==> src/rtl/wb_port_arbiter_pkg.sv <==
// +----------------------------------------------------------------------------+
// | wb_port_arbiter_pkg : shared types/constants for the WB write-port arbiter |
// | Rev 1.0                                                                    |
// +----------------------------------------------------------------------------+
`default_nettype none

package wb_port_arbiter_pkg;

   localparam int AW        = 5;
   localparam int DW        = 32;
   localparam int RET_DEPTH = 2;

   localparam logic [AW-1:0] X0_ADDR = '0;

   typedef struct packed {
      logic [AW-1:0] addr;
      logic [DW-1:0] data;
   } wb_wr_t;

endpackage

`default_nettype wire

==> src/rtl/wb_ret_fifo.sv <==
// +----------------------------------------------------------------------------+
// | wb_ret_fifo : 2-entry load-return buffer with per-entry invalidation       |
// | Rev 1.0                                                                    |
// +----------------------------------------------------------------------------+
`default_nettype none

module wb_ret_fifo
   import wb_port_arbiter_pkg::*;
(
   input  logic          clk,
   input  logic          rst_n,
   input  logic          push_i,
   input  wb_wr_t        push_entry_i,
   input  logic          pop_i,
   input  logic          inval_i,
   input  logic [AW-1:0] inval_addr_i,
   output wb_wr_t        head_o,
   output logic          head_live_o,
   output logic [1:0]    count_o
);

   wb_wr_t               entry_q [RET_DEPTH];
   logic [RET_DEPTH-1:0] live_q, live_d;
   logic                 wr_ptr_q, wr_ptr_d;
   logic                 rd_ptr_q, rd_ptr_d;
   logic [1:0]           count_q, count_d;

   // An invalidated entry keeps its slot so ordering is preserved; it is
   // simply drained later without producing a write.
   always_comb begin
      live_d   = live_q;
      wr_ptr_d = wr_ptr_q;
      rd_ptr_d = rd_ptr_q;
      count_d  = count_q;
      if (inval_i) begin
         for (int i = 0; i < RET_DEPTH; i++) begin
            if (entry_q[i].addr == inval_addr_i) begin
               live_d[i] = 1'b0;
            end
         end
      end
      if (pop_i) begin
         live_d[rd_ptr_q] = 1'b0;
         rd_ptr_d         = ~rd_ptr_q;
      end
      if (push_i) begin
         live_d[wr_ptr_q] = 1'b1;
         wr_ptr_d         = ~wr_ptr_q;
      end
      case ({push_i, pop_i})
         2'b10:   count_d = count_q + 2'd1;
         2'b01:   count_d = count_q - 2'd1;
         default: count_d = count_q;
      endcase
   end

   always_ff @(posedge clk or negedge rst_n) begin
      if (!rst_n) begin
         live_q   <= '0;
         wr_ptr_q <= 1'b0;
         rd_ptr_q <= 1'b0;
         count_q  <= 2'd0;
      end else begin
         live_q   <= live_d;
         wr_ptr_q <= wr_ptr_d;
         rd_ptr_q <= rd_ptr_d;
         count_q  <= count_d;
      end
   end

   always_ff @(posedge clk) begin
      if (push_i) begin
         entry_q[wr_ptr_q] <= push_entry_i;
      end
   end

   assign head_o      = entry_q[rd_ptr_q];
   assign head_live_o = live_q[rd_ptr_q];
   assign count_o     = count_q;

endmodule

`default_nettype wire

==> src/rtl/wb_port_arbiter.sv <==
// +----------------------------------------------------------------------------+
// | wb_port_arbiter : register-file write-port arbiter (pipe > buffer > load)  |
// | Optional busy scoreboard via macro WB_ARB_SCOREBOARD_EN.   Rev 1.0         |
// +----------------------------------------------------------------------------+
`default_nettype none

module wb_port_arbiter
   import wb_port_arbiter_pkg::*;
(
   input  logic          clk,
   input  logic          rst_n,
   input  logic          pipe_wen,
   input  logic [AW-1:0] pipe_addr,
   input  logic [DW-1:0] pipe_data,
   input  logic          ld_valid,
   input  logic [AW-1:0] ld_addr,
   input  logic [DW-1:0] ld_data,
   output logic          ld_ready,
   input  logic          iss_valid,
   input  logic [AW-1:0] iss_addr,
   input  logic [AW-1:0] rs1_addr,
   input  logic [AW-1:0] rs2_addr,
   output logic          rs1_busy,
   output logic          rs2_busy,
   output logic          rf_wen,
   output logic [AW-1:0] rf_waddr,
   output logic [DW-1:0] rf_wdata,
   output logic [1:0]    pend_cnt
);

   logic          ld_acc, head_pop, bypass, push, inval;
   logic          head_live, win_valid, load_wr;
   logic [1:0]    fifo_cnt;
   wb_wr_t        head, win, ld_entry;
   logic          rf_wen_q;
   logic [AW-1:0] rf_waddr_q;
   logic [DW-1:0] rf_wdata_q;

   assign ld_entry = '{addr: ld_addr, data: ld_data};
   assign ld_ready = (fifo_cnt < 2'(RET_DEPTH));
   assign ld_acc   = ld_valid & ld_ready;
   assign head_pop = ~pipe_wen & (fifo_cnt != 2'd0);
   assign bypass   = ~pipe_wen & (fifo_cnt == 2'd0) & ld_acc;
   assign inval    = pipe_wen & (pipe_addr != X0_ADDR);
   // A losing return is dropped rather than buffered when it targets x0 or
   // is superseded by a same-cycle pipe write to the same register.
   assign push     = ld_acc & ~bypass & (ld_addr != X0_ADDR)
                   & ~(pipe_wen & (pipe_addr == ld_addr));

   wb_ret_fifo u_fifo (
      .clk          (clk),
      .rst_n        (rst_n),
      .push_i       (push),
      .push_entry_i (ld_entry),
      .pop_i        (head_pop),
      .inval_i      (inval),
      .inval_addr_i (pipe_addr),
      .head_o       (head),
      .head_live_o  (head_live),
      .count_o      (fifo_cnt)
   );

   always_comb begin
      win_valid = 1'b0;
      win       = '0;
      load_wr   = 1'b0;
      if (pipe_wen) begin
         win_valid = (pipe_addr != X0_ADDR);
         win       = '{addr: pipe_addr, data: pipe_data};
      end else if (head_pop) begin
         win_valid = head_live;
         win       = head;
         load_wr   = head_live;
      end else if (bypass) begin
         win_valid = (ld_addr != X0_ADDR);
         win       = ld_entry;
         load_wr   = (ld_addr != X0_ADDR);
      end
   end

   always_ff @(posedge clk or negedge rst_n) begin
      if (!rst_n) begin
         rf_wen_q   <= 1'b0;
         rf_waddr_q <= '0;
         rf_wdata_q <= '0;
      end else begin
         rf_wen_q <= win_valid;
         if (win_valid) begin
            rf_waddr_q <= win.addr;
            rf_wdata_q <= win.data;
         end
      end
   end

   assign rf_wen   = rf_wen_q;
   assign rf_waddr = rf_waddr_q;
   assign rf_wdata = rf_wdata_q;
   assign pend_cnt = fifo_cnt;

`ifdef WB_ARB_SCOREBOARD_EN
   logic [31:1] busy_q, busy_d;

   // Set is applied after clear so an issue and a retiring load to the same
   // register in one cycle leave it pending.
   always_comb begin
      busy_d = busy_q;
      if (load_wr) begin
         busy_d[win.addr] = 1'b0;
      end
      if (iss_valid && (iss_addr != X0_ADDR)) begin
         busy_d[iss_addr] = 1'b1;
      end
   end

   always_ff @(posedge clk or negedge rst_n) begin
      if (!rst_n) begin
         busy_q <= '0;
      end else begin
         busy_q <= busy_d;
      end
   end

   assign rs1_busy = (rs1_addr != X0_ADDR) &&
                     (busy_q[rs1_addr] || (iss_valid && (iss_addr == rs1_addr)));
   assign rs2_busy = (rs2_addr != X0_ADDR) &&
                     (busy_q[rs2_addr] || (iss_valid && (iss_addr == rs2_addr)));
`else
   logic unused_sb;
   assign unused_sb = ^{iss_valid, iss_addr, rs1_addr, rs2_addr, load_wr};
   assign rs1_busy  = 1'b0;
   assign rs2_busy  = 1'b0;
`endif

endmodule

`default_nettype wire

==> config.mk <==
export PLATFORM = ihp-sg13g2
export DESIGN_NAME = wb_port_arbiter
export DESIGN_NICKNAME = d
export VERILOG_FILES = /design/src/rtl/wb_port_arbiter_pkg.sv /design/src/rtl/wb_ret_fifo.sv /design/src/rtl/wb_port_arbiter.sv
export SDC_FILE = /design/constraint.sdc
export NUM_CORES = 1
export LEC_CHECK = 0
export ABC_CLOCK_PERIOD_IN_PS = 1080
export BUFFER_PORTS_ARGS = -buffer_cell sg13g2_buf_2
export CORE_ASPECT_RATIO = 0.5
export CORE_MARGIN = 25
export CORE_UTILIZATION = 49
export CTS_CLUSTER_SIZE = 4
export DETAILED_ROUTE_END_ITERATION = 16
export GPL_ROUTABILITY_DRIVEN = 0
export PLACE_DENSITY = 0.77
export SLEW_MARGIN = 20
export SYNTH_ARGS = -nofsm -noshare
export SYNTH_HDL_FRONTEND = slang
export SYNTH_SLANG_ARGS = --single-unit
export TNS_END_PERCENT = 30
==> constraint.sdc <==
create_clock -name clk -period 1.08 [get_ports clk]
set_input_delay 0.108 -clock clk [delete_from_list [all_inputs] [get_ports clk]]
set_output_delay 0.108 -clock clk [all_outputs]
set_load 0.05 [all_outputs]
==> impl.org, run 1 <==
** Layout
- Footprint of the flip-flops and latches :: 0.00578 mm2
- The post-route netlist has ~28% of its cells at a drive strength greater than 1.
- The finished cells cover about 0.015 mm2.
- Total area of multi-input combinational cells :: ~0.004 mm2
- Relative to the synthesized area, the layout overhead comes to 43.7%.
- After the last flow step, the layout net total stands at 896.
- ANT cells :: 0
- Number of inserted filler cells in the final layout :: between 800 and 900
- After the flow finishes, the layout carries non-filler instances totaling 811.

** Worst setup path
- STA puts the critical path data arrival time at around 1.4 ns.
- CP Max Fanout :: 6
- The endpoint identified for the worst register-to-register timing path is rf_waddr[2].
- Number of cells on the worst reg-to-reg path :: 8
- STA classifies the critical path endpoint as a register.
- STA classifies the critical path startpoint as a register.
- For flop-to-flop paths, the worst setup slack is -0.08 ns.
- For the worst setup path, the data required time is 1.32 ns.
- In this run the critical register-to-register path is launched from u_fifo.count_o[1].
- Type of the worst setup path :: reg -> reg

** Yosys
- After synthesis, the netlist uses 28 different library cells.
- The synthesized design contains 118 register bits.
- Gate count after technology mapping :: 470
- The top cell type by area accounts for roughly 56% of the synthesized area.
- Mapped Area :: just over 0.01 mm2
- Leading register cell type out of synthesis :: dfrbpq_1
- Ranked by total cell area, the synthesized netlist is headed by dfrbpq_1 56%, mux2_1 19%, nand2_1 5.4%, a22oi_1 4.0%, nand3_1 3.5%.
- Ranked by instance count, the synthesized netlist is headed by 118 x dfrbpq_1, 111 x mux2_1, 77 x nand2_1.
- Top cell type by total area after synthesis :: dfrbpq_1
- For this run, the number of Yosys warnings is 1.
- A synthesized cell averages 22.0 um2.
- Yosys instantiated no cell more often than dfrbpq_1.
- Sequential element share of the synthesized area :: ~56%

** Detailed routing
- In the routed layout, each cell is associated on average with a via count of approximately 5.5.
- Wires add up to roughly 23,000 um.
- The first detailed-routing pass took 4 iterations.
- First DRT Iteration DRCs :: between 200 and 300
- Detailed-route DRC error count :: 0
- The count of nets left with antenna violations once routing finished came out at 0.
- Routed length per instance :: 28.5 um
- Across all layers, the routed design uses ~4,500 vias.

** Die
- The core region is 0.0201 mm2.
- Die width :: around 260 um
- Die Footprint :: roughly 0.04 mm2
- Pin placement for this block handled 137 I/O pins.
- Die height :: about 150 um
- The floorplan has 26 rows.
- Tap insertion was completed with 0 tapcells.
- Initial cell density of the core :: about half

** Run status
- Violations in the final reports :: fanout limit, setup timing
- Result of the run :: finished, violations left

** Global route
- Global routing used under 10% of the available tracks across all layers.
- Summed over all layers, the global routing overflow is 0.
- Number of global-route vias before repair :: approximately 4,900
- First-pass GRT wire length :: approximately 35,000 um
- The number of antenna violations at the first check in global routing is 0.
- Largest net degree at the start of global routing :: 17

** Worst hold path
- The tightest min-delay check is of the in -> reg type.
- The worst hold path terminates at u_fifo.entry_q[1][36].
- The worst hold path begins at ld_addr[4].
- Hold-critical path depth :: 3

** Timing
- After layout, the worst path uses 108% of the clock period.
- Highest clock rate :: 861 MHz
- Once routing completed, OpenROAD measured the worst setup slack at -0.0819 ns.
- Final-report setup violation count :: 110
- Time the worst path needs with I/O delays and setup :: around 1.2 ns
- Setup repair after global routing could not meet its margin everywhere.
- Final setup TNS :: -5.72 ns
- Pins over their fanout limit :: 1
- Slew at the pin with the worst max-slew slack :: 0.261 ns
- In this run the tightest slew margin relative to its limit is between 80 and 90%.
- Between clock sinks in the finished design, the worst skew comes to between 0.01 and 0.015 ns.
- Number of slew-limit violations in the final report :: 0
- Worst hold slack after final layout :: about 0.044 ns
- The count of final hold-check violations came to 0.

** Placement
- Number of cells in the design after placement :: between 700 and 800
- In this run the cell area measured after placement is around 0.012 mm2.
- Port Buf Inserts :: approximately 120
- Worst setup slack before clock tree synthesis :: -0.232 ns
- Once detailed placement completed, the half-perimeter wirelength came to 16,600 um.

** CTS
- The clock drives 118 sinks.
- TritonCTS built the clock tree.
- CTS Buf Count :: 49
- Clock network latency to the later pin of the worst-skew pair :: about 0.37 ns
- Library cell used as clock root buffer :: buf_8
- In this run the deepest clock path goes through 3 buffers.
- Clk pin slew, worst setup/hold paths :: 0.02 ns
- The H-tree was split into 5 levels.

** Job
- Max-capacitance violation count :: 0

** Power
- In this run the power density over the cells is 1480 mW/mm2.
- Leak pwr :: between 400 and 500 nW
- Across the VDD grid, the largest voltage drop is 0.0379 V.
-- flip-flops by register name, indices dropped and copies added, names as in the netlist --
name and cells:
rf_wen 1, rf_wdata 32, u_fifo.rd_ptr_q 1, u_fifo.wr_ptr_q 1
u_fifo.entry_q 74, u_fifo.live_q 2, u_fifo.count_o 2, rf_waddr 5
-- repair_timing --
| action | in CTS | in global routing |
|---|---|---|
| hold buffers | 33 | 0 |
| hold endpoints to repair | 67 | 0 |
| pin swaps | 6 | 8 |
| resized for setup | 23 | 16 |
| setup endpoints to repair | 111 | 115 |
| setup buffers | 9 | 2 |
-- worst max-delay path by stage --
stage                                 start               endpoint  slack (ns)
final                     u_fifo.count_o[1]            rf_waddr[2]       -0.08
after global routing      u_fifo.count_o[1]  u_fifo.entry_q[1][32]       -0.17
after CTS                 u_fifo.count_o[0]  u_fifo.entry_q[0][18]       -0.04
after detailed placement         ld_addr[0]  u_fifo.entry_q[0][13]       -0.23
after global placement           ld_addr[1]   u_fifo.entry_q[0][8]       -0.20
after floorplan           u_fifo.count_o[0]  u_fifo.entry_q[1][17]       -0.05
-- worst max-delay path, stage by stage (launching register included) --
cell and delay, ns:
dfrbpq_2 0.19, buf_2 0.08, nor2_2 0.09, nor3_2 0.06
a22oi_1 0.08, nand3_1 0.14, buf_4 0.14, buf_8 0.09
mux2_1 0.15
-- logic make-up (layout without fill, tap and decap cells) --
kind of cell / count (synthesis) / in the layout / synth area share (%)
xor+xnor: 17 / 17 / 2.39
other cells: 2 / 76 / 0.140
buf+inv: 41 / 308 / 6.58
flops: 118 / 118 / 55.9
simple gates: 136 / 136 / 10.8
mux: 111 / 111 / 19.5
compound gates: 45 / 45 / 4.66
-- per-stage QoR --
stage / utilization, % / total power [W]
CTS: 73.0 / 0.0218
global placement: 61.0 / 0.0151
detailed placement: 61.0 / 0.0152
finish: 73.8 / 0.0219
floorplan: - / 0.0135
global route: 73.8 / 0.0229
-- per-layer routing --
metal,GRT usage (%),wire (um)
Metal3,11.5,9000
Metal2,21.0,13500
Metal4,0.189,583
Metal5,0,0
-- cell type report --
cell class / count / share of cell area (%)
tie cells: 76 / 3.71
clock buffers: 50 / 10.2
clock inverters: 10 / 0.366
multi-input cells: 309 / 26.1
inverters: 3 / 0.110
repair buffers: 245 / 20.6
flip-flops and latches: 118 / 38.9
-- cell usage in the layout, fill, tap and decap left out, types with 2 or more instances in the layout --
cell	instances
buf_2	125
a22oi_1	38
xnor2_1	8
buf_16	22
mux2_1	111
dfrbpq_2	2
nand2b_1	4
inv_1	13
buf_1	44
and2_1	2
dfrbpq_1	116
nor2_2	2
buf_8	60
dlygate4sd3_1	33
nand2_1	76
nand3_1	40
xor2_1	9
tiehi	74
nor3_2	2
buf_4	11
o21ai_1	5
tielo	2
nand2_2	2
nor4_1	4
-- where the power goes --
part	internal, W	switching [W]
logic	0.00316	0.00293
clock network	0.00442	0.00175
registers	0.00889	0.000785
No activity file was read; power rests on OpenSTA's default activity.
==> run 2, diff against run 1 <==
==> constraint.sdc (replaced) <==
create_clock -name clk -period 1.08 [get_ports clk]
set_input_delay 0.054 -clock clk [delete_from_list [all_inputs] [get_ports clk]]
set_output_delay 0.054 -clock clk [all_outputs]
set_load 0.05 [all_outputs]
==> run 2 against run 1 <==
The run still ends with fanout limit, setup timing unresolved. Via count is 2.9% higher. Hold slack worse by 0.032 ns. Global-route usage is 0.20 points higher. Sequential cell count stayed put. First-iteration DRC count is 5.2% higher. Register-to-register slack worse by 0.06 ns. Total power is 0.22% lower. Final cell count is 2.8% higher. Highest routed layer unchanged.
==> impl.org, run 2 (same netlist as run 1, synthesis figures left out) <==
** Power
- The power spent charging and discharging nets came to 0.00549 W (was 0.00546 W).
- The share of total power in sequential cells is 44.3% (was 44.1%).
- Maximum ir drop on the vdd rail :: 0.00939 V (was 0.0379 V)
- The internal power came to 0.0164 W (was 0.0165 W).
- Clock network fraction of total power :: 28.1% (about the same)
- The switching power share of the total was 25.1% (was 24.9%).
- The combinational power share is 27.5% (was 27.8%).
- Leak pwr :: 479 nW (was 483 nW)
- Pwr Density :: 1440 mW/mm2 (was 1480 mW/mm2)

** CTS
- The register clock-pin slew on the reported worst setup and hold paths was 0.02 ns (about the same).
- CTS tree :: done (unchanged)
- CTS Buf Count :: 49 (unchanged)
- Clock tree sinks :: 118 (unchanged)
- Clock network latency to the later pin of the worst-skew pair :: 0.37 ns (about the same)
- The H-tree level count came to 5 (unchanged).
- Library cell used as clock root buffer :: buf_8 (unchanged)
- CTS Buffer Depth :: 3 (unchanged)

** Detailed routing
- First DRT Iteration DRCs :: 304 (was 289)
- Detailed-route DRC error count :: 0 (unchanged)
- Metal3 wire length :: 9270 um (was 9000 um)
- Routed length per instance :: 28.8 um (was 28.5 um)
- The routed length on Metal4 is 831 um (was 583 um).
- Initial DRT Pass Iterations :: 4 (unchanged)
- Vias per Instance :: 5.54 (was 5.53)
- The top layer used by detailed routing was Metal4 (unchanged).
- The wire length the detailed router placed on Metal2 was 14,000 um (was 13,500 um).
- Total length of routed wires :: 24,100 um (was 23,100 um)
- The via count came to 4,619 (was 4,487).
- The number of nets still failing antenna checks after routing was 0 (unchanged).

** Worst setup path
- Crit path capture type :: register (unchanged)
- WP buf/inv :: 4 (was 3)
- The launching element type of the critical path was a register (unchanged).
- The maximum fanout encountered on the critical timing path was 5 (was 6).
- Worst path cell trace: buf_1, nor2_2, nor3_2, a22oi_1, nand3_1, buf_4, buf_16, buf_1, mux2_1 (was buf_2, nor2_2, nor3_2, a22oi_1, nand3_1, buf_4, buf_8, mux2_1).
- Cell type of the slowest stage on the worst timing path :: dfrbpq_2 (unchanged)
- The depth of the worst register-to-register path came to 9 (was 8).
- The arrival time reported for the critical path endpoint was 1.45 ns (was 1.40 ns).
- Critical Path Most Common Cell :: buf_1
- Type of the worst setup path :: reg -> reg (unchanged)
- Required @ worst endpoint :: 1.32 ns (about the same)
- The kind of cell adding the most delay to the critical path is buffers and inverters (unchanged).
- Total number of cells along the worst setup path :: 9 (was 8)
- Highest cell delay on the worst timing path :: 0.19 ns (about the same)

** Timing
- The post-layout worst setup margin is -0.138 ns (was -0.0819 ns).
- Worst hold slack after final layout :: 0.0118 ns (was 0.0439 ns)
- The final max-slew violation count came to 0 (unchanged).
- The pin slew with the least headroom to its limit is 0.253 ns (was 0.261 ns).
- Highest clock rate :: 821 MHz (was 861 MHz)
- Time the worst path needs with I/O delays and setup :: 1.22 ns (was 1.16 ns)
- Final setup TNS :: -5.60 ns (was -5.72 ns)
- The max-fanout violation count is 1 (unchanged).
- The period utilization was 113% (was 108%).
- Final Hold Fails :: 0 (unchanged)
- Final-report setup violation count :: 96 (was 110)
- The maximum clock skew at final layout came to 0.0118 ns (was 0.0141 ns).
- RSZ-0062 raised after global routing :: yes (unchanged)
- Relative slew slack :: 89.9% (was 89.6%)

** Die
- The number of top-level design ports is 137 (unchanged).
- Initial cell density of the core :: 51.3% (unchanged)
- The full die area came to 0.0390 mm2 (unchanged).
- The area of the core region was 0.0201 mm2 (unchanged).
- The number of well taps is 0 (unchanged).
- The number of rows in the core area was 26 (unchanged).
- Die width :: 255 um (unchanged)
- Die height :: 153 um (unchanged)

** Placement
- The count of input and output buffers was 118 (unchanged).
- Half-perimeter wire length after placement :: 17,000 um (was 16,600 um)
- Worst setup slack before clock tree synthesis :: -0.162 ns (was -0.232 ns)
- The cell count after placement was 703 (was 707).

** Layout
- The share of cells above drive strength 1 came to 26.6% (was 28.2%).
- Highest-count cells in the layout ignoring fill and taps: 135 x buf_2, 116 x dfrbpq_1, 111 x mux2_1 (was 125 x buf_2, 116 x dfrbpq_1, 111 x mux2_1).
- Net total in the final layout :: 920 (was 896)
- The most common cell after layout, fill and taps aside is buf_2 (unchanged).
- Final standard cell count with taps included and fillers excluded :: 834 (was 811)
- P&R area growth vs syn :: 46.9% (was 43.7%)
- Max FFs per register :: 74 (unchanged)
- ANT cells :: 0 (unchanged)
- The top register by number of flip-flops was u_fifo.entry_q (unchanged).

** Run status
- Result of the run: finished, violations left (unchanged).
- Violations in the final reports :: fanout limit, setup timing (unchanged)

** Global route
- The total track usage came to 8.11% (was 7.91%).
- The global-route wire length before repair was 36,100 um (was 35,500 um).
- Largest net degree at the start of global routing :: 17 (unchanged)
- Global route overflow :: 0 (unchanged)
- Number of global-route vias before repair :: 4,908 (was 4,889)
- Initial antenna violation count :: 0 (unchanged)

** Worst hold path
- Worst min path class :: in -> reg (unchanged)
- The number of cells on the worst hold path is 3 (unchanged).

** Job
- Max-capacitance violation count :: 0 (unchanged)
[run 2: area by class of cell]
class,instances,area (um2)
fill,747,4960
timing repair buffer,269,3400
clock buffer,49,1500
sequential,118,5780
clock inverter,10,54.4
multi-input combinational,309,3880
inverter,3,16.3
tie,76,552
[run 2: stage by stage]
stage                     power, W  area [um2]  utilization, %
after global placement      0.0151       12300            61.2
final                       0.0219       15200            75.4
after global routing        0.0228       15200            75.4
after floorplan             0.0135       10900               -
after detailed placement    0.0153       12300            61.2
after CTS                   0.0218       15100            74.7
[run 2: worst paths after layout]
check	start	to	slack, ns
max	u_fifo.count_o[1]	rf_wdata[15]	-0.14
min	ld_addr[1]	u_fifo.entry_q[0][33]	0.01
max reg2reg	u_fifo.count_o[1]	rf_wdata[15]	-0.14
min reg2reg	rf_wdata[7]	rf_wdata[7]	0.31
max in group asynchronous	rst_n	rf_wdata[7]	0.78
min in group asynchronous	rst_n	rf_wdata[11]	0.14
[run 2: power by group through the flow]
stage	Sequential (W)	Combinational [W]	Clock [W]
6_report	0.00970	0.00602	0.00616
5_1_grt	0.00990	0.00643	0.00646
4_1_cts	0.00971	0.00593	0.00618
3_5_place_dp	0.00973	0.00559	0
3_3_place_gp	0.00967	0.00547	0
2_1_floorplan	0.0106	0.00293	0
[run 2: worst reg2reg max path: cells and delay by family (launching register included)]
kind / cells / stage delay (ns)
buf+inv: 4 / 0.38
simple gates: 3 / 0.27
flops: 1 / 0.19
mux: 1 / 0.15
compound gates: 1 / 0.10
[run 2: routing by layer]
layer / global-route usage [%] / vias to the layer above
Metal1: - / 2405
Metal2: 21.9 / 2092
Metal3: 11.4 / 122
Metal4: 0.266 / 0
Metal5: 0 / -
[run 2: repair_timing]
| item | in CTS | in global routing |
|---|---|---|
| hold endpoints to repair | 93 | 2 |
| gates resized for setup | 12 | 6 |
| setup buffers | 5 | 5 |
| hold buffers | 60 | 2 |
| cloned | 0 | 0 |
| endpoints found under the setup margin | 112 | 114 |
| pin swaps | 4 | 4 |
==> run 3, diff against run 2 <==
--- a/config.mk
+++ b/config.mk
@@ -6,16 +6,15 @@
 export NUM_CORES = 1
 export LEC_CHECK = 0
 export ABC_CLOCK_PERIOD_IN_PS = 1080
-export BUFFER_PORTS_ARGS = -buffer_cell sg13g2_buf_2
 export CORE_ASPECT_RATIO = 0.5
 export CORE_MARGIN = 25
-export CORE_UTILIZATION = 49
+export CORE_UTILIZATION = 56
 export CTS_CLUSTER_SIZE = 4
 export DETAILED_ROUTE_END_ITERATION = 16
+export DONT_BUFFER_PORTS = 1
 export GPL_ROUTABILITY_DRIVEN = 0
-export PLACE_DENSITY = 0.77
+export PLACE_DENSITY = 0.78
 export SLEW_MARGIN = 20
 export SYNTH_ARGS = -nofsm -noshare
 export SYNTH_HDL_FRONTEND = slang
 export SYNTH_SLANG_ARGS = --single-unit
-export TNS_END_PERCENT = 30
==> run 3 against run 2 <==
Largest power group unchanged. Cell area shrank 4.5%. Clock-buffer cell count stayed put. Critical path type unchanged. Critical endpoint is now u_fifo.entry_q[1][7]. Sequential share of layout area is 1.8 points higher. Clock power hardly changed. Clock skew down 0.0056 ns. Hold slack worse by 0.069 ns. Wire length rose by 1.9%. Total power decreased by 0.80%. Core utilization up 4.7 points. Global-route usage rose by 0.53 points. Final cell count fell by 14%. First-iteration DRC count grew 11%. The run ends with hold timing, fanout limit, setup timing unresolved.
==> impl.org, run 3 (same netlist as run 1, synthesis figures left out) <==
** Global route
- Number of global-route vias before repair :: 4,565 (was 4,908)
- The total track usage came to 8.65% (was 8.11%).
- Initial antenna violation count :: 0 (unchanged)
- The maximum number of pins on one net before global-route repair came to 45 (was 17).
- The global-route wire length before repair is 35,000 um (was 36,100 um).
- Global route overflow :: 0 (unchanged)

** Timing
- Time the worst path needs with I/O delays and setup :: 1.12 ns (was 1.22 ns)
- Final-report setup violation count :: 89 (was 96)
- RSZ-0062 raised after global routing :: yes (unchanged)
- The highest clock rate came to 890 MHz (was 821 MHz).
- Number of slew-limit violations in the final report :: 0 (unchanged)
- The max-fanout violation count is 3 (was 1).
- Slew at the pin with the worst max-slew slack :: 0.589 ns (was 0.253 ns)
- Final cycle utilization of the critical path :: 104% (was 113%)
- The summed negative setup slack over all endpoints is -1.51 ns (was -5.60 ns).
- The remaining max-slew budget at the tightest pin is 76.5% (was 89.9%).
- Worst hold slack after final layout :: -0.0567 ns (was 0.0118 ns)
- The count of final hold-check violations was 4 (was 0).
- The maximum clock skew at final layout was 0.00627 ns (was 0.0118 ns).
- Smallest setup slack after layout :: -0.0433 ns (was -0.138 ns)

** Worst setup path
- Critical path data arrival time :: 1.36 ns (was 1.45 ns)
- Worst path cell trace :: nor2b_2, nand2b_1, a221oi_1, buf_2, nand2_2, buf_8, buf_16, mux2_1 (was buf_1, nor2_2, nor3_2, a22oi_1, nand3_1, buf_4, buf_16, buf_1, mux2_1)
- Cell type of the slowest stage on the worst timing path :: dfrbpq_2 (unchanged)
- Beginning of the worst register-to-register path :: u_fifo.count_o[1] (unchanged)
- Worst setup startpoint :: u_fifo.count_o[1] (unchanged)
- Type of the worst setup path :: reg -> reg (unchanged)
- The maximum fanout encountered on the critical timing path came to 8 (was 5).
- The data required time of the worst path is 1.31 ns (was 1.32 ns).
- Launching element type of the critical path :: register (unchanged)
- Crit path capture type :: register (unchanged)
- The stage delay of the slowest cell on the critical path was 0.19 ns (about the same).

** Layout
- Net total in the final layout :: 806 (was 920)
- The flip-flop count of the largest register after layout is 74 (unchanged).
- Highest-count cells in the layout ignoring fill and taps :: 115 x dfrbpq_1, 111 x mux2_1, 81 x dlygate4sd3_1 (was 135 x buf_2, 116 x dfrbpq_1, 111 x mux2_1)
- ANT cells :: 0 (unchanged)
- Biggest register :: u_fifo.entry_q (unchanged)
- The most common cell after layout, fill and taps aside was dfrbpq_1 (was buf_2).
- The share of cells above drive strength 1 is 16.0% (was 26.6%).
- The area overhead of the layout relative to synthesis was 40.3% (was 46.9%).

** Power
- Leak pwr :: 385 nW (was 479 nW)
- Switch share :: 25.3% (was 25.1%)
- Sequential group share of total power :: 50.0% (was 44.3%)
- Internal portion of total power :: 0.0162 W (was 0.0164 W)
- The power spent charging and discharging nets came to 0.00549 W (about the same).
- The total power is 0.0217 W (was 0.0219 W).
- The combinational power share came to 21.6% (was 27.5%).
- Pwr Density :: 1500 mW/mm2 (was 1440 mW/mm2)
- Maximum ir drop on the vdd rail :: 0.0209 V (was 0.00939 V)
- Clock network fraction of total power :: 28.5% (was 28.1%)

** Detailed routing
- Routed length per instance :: 34.1 um (was 28.8 um)
- Via Count :: 4,433 (was 4,619)
- Vias per Instance :: 6.16 (was 5.54)
- The number of DRC violations after detailed-routing iteration 0 came to 336 (was 304).
- Number of nets with antenna violations after detailed routing :: 0 (unchanged)
- The number of detailed-route iterations in the first pass came to 4 (unchanged).
- Total length of routed wires :: 24,500 um (was 24,100 um)
- Detailed-route DRC error count :: 0 (unchanged)

** Job
- Max-capacitance violation count :: 0 (unchanged)

** Die
- The starting density of the core came to 57.1% (was 51.3%).
- Die Footprint :: 0.0354 mm2 (was 0.0390 mm2)
- Number of placement rows :: 25 (was 26)
- Die width :: 242 um (was 255 um)
- The area of the core region was 0.0181 mm2 (was 0.0201 mm2).
- Top-level port count :: 137 (unchanged)
- TAP cells :: 0 (unchanged)
- The die outline height was 146 um (was 153 um).

** Placement
- The count of input and output buffers was 0 (was 118).
- The estimated wirelength of the detail-placed design is 14,900 um (was 17,000 um).
- Worst setup slack before clock tree synthesis :: -0.0683 ns (was -0.162 ns)

** CTS
- CTS Buffer Depth :: 3 (unchanged)
- Clk pin slew, worst setup/hold paths :: 0.02 ns (about the same)
- Library cell used as clock root buffer :: buf_8 (unchanged)
- Depth of the CTS H-tree :: 5 (unchanged)
- The TritonCTS clock tree is done (unchanged).
- The clock net sink count is 118 (unchanged).
- Clock network latency to the later pin of the worst-skew pair :: 0.36 ns (was 0.37 ns)
- CTS Buf Count :: 49 (unchanged)

** Worst hold path
- The worst hold path class was in -> reg (unchanged).
- The startpoint of the tightest hold check path is pipe_wen (was ld_addr[1]).

** Run status
- Result of the run :: finished, violations left (unchanged)
- Violations in the final reports: hold timing, fanout limit, setup timing (was fanout limit, setup timing).
==> run 3: layout make-up <==
| type | instances | area [um2] |
|---|---|---|
| clock buffer | 49 | 1500 |
| tie | 76 | 552 |
| timing repair buffer | 155 | 2710 |
| fill | 619 | 3600 |
| multi-input combinational | 309 | 3880 |
| sequential | 118 | 5790 |
| clock inverter | 10 | 54.4 |
| inverter | 3 | 16.3 |
==> run 3: power groups by stage <==
stage	Sequential (W)	Combinational, W	Clock (W)
after floorplan	0.0106	0.00297	0
after global placement	0.0108	0.00364	0
after detailed placement	0.0109	0.00375	0
after CTS	0.0109	0.00426	0.00618
after global routing	0.0111	0.00501	0.00645
final	0.0108	0.00468	0.00618
==> run 3: path summary, 6_finish.rpt <==
path	depth (start not counted)	slack [ns]	endpoint
max	8	-0.04	u_fifo.entry_q[1][7]
min	3	-0.06	rf_wdata[9]
max reg2reg	8	-0.04	u_fifo.entry_q[1][7]
min reg2reg	1	0.30	u_fifo.wr_ptr_q
max in group asynchronous	2	0.66	rf_wdata[26]
min in group asynchronous	2	0.37	rf_wdata[11]
==> run 3: critical path, delay by kind of cell (launching register included) <==
| family | cells | cell delay, ns |
|---|---|---|
| compound gates | 1 | 0.10 |
| buf+inv | 3 | 0.34 |
| flops | 1 | 0.19 |
| mux | 1 | 0.15 |
| simple gates | 3 | 0.21 |
==> run 3: layer usage <==
layer	wire length, um	global-route usage [%]
Metal2	13900	23.9
Metal3	9510	12.0
Metal4	1160	0.0123
Metal5	0	0
==> run 3: timing repair <==
action                     4_1_cts  5_1_grt
setup endpoints to repair       99      110
setup buffers                    9       10
pin swaps                        2        3
hold endpoints to repair       160       63
hold buffers                    77        8
resized for setup               18       24
==> run 3: metrics by stage <==
stage / cell area, um2 / utilization, % / std cells
2_1_floorplan: 10900 / - / 544
3_3_place_gp: 11000 / 61.0 / 562
3_5_place_dp: 11000 / 61.0 / 562
4_1_cts: 14100 / 77.8 / 707
5_1_grt: 14500 / 80.1 / 720
6_report: 14500 / 80.1 / 720
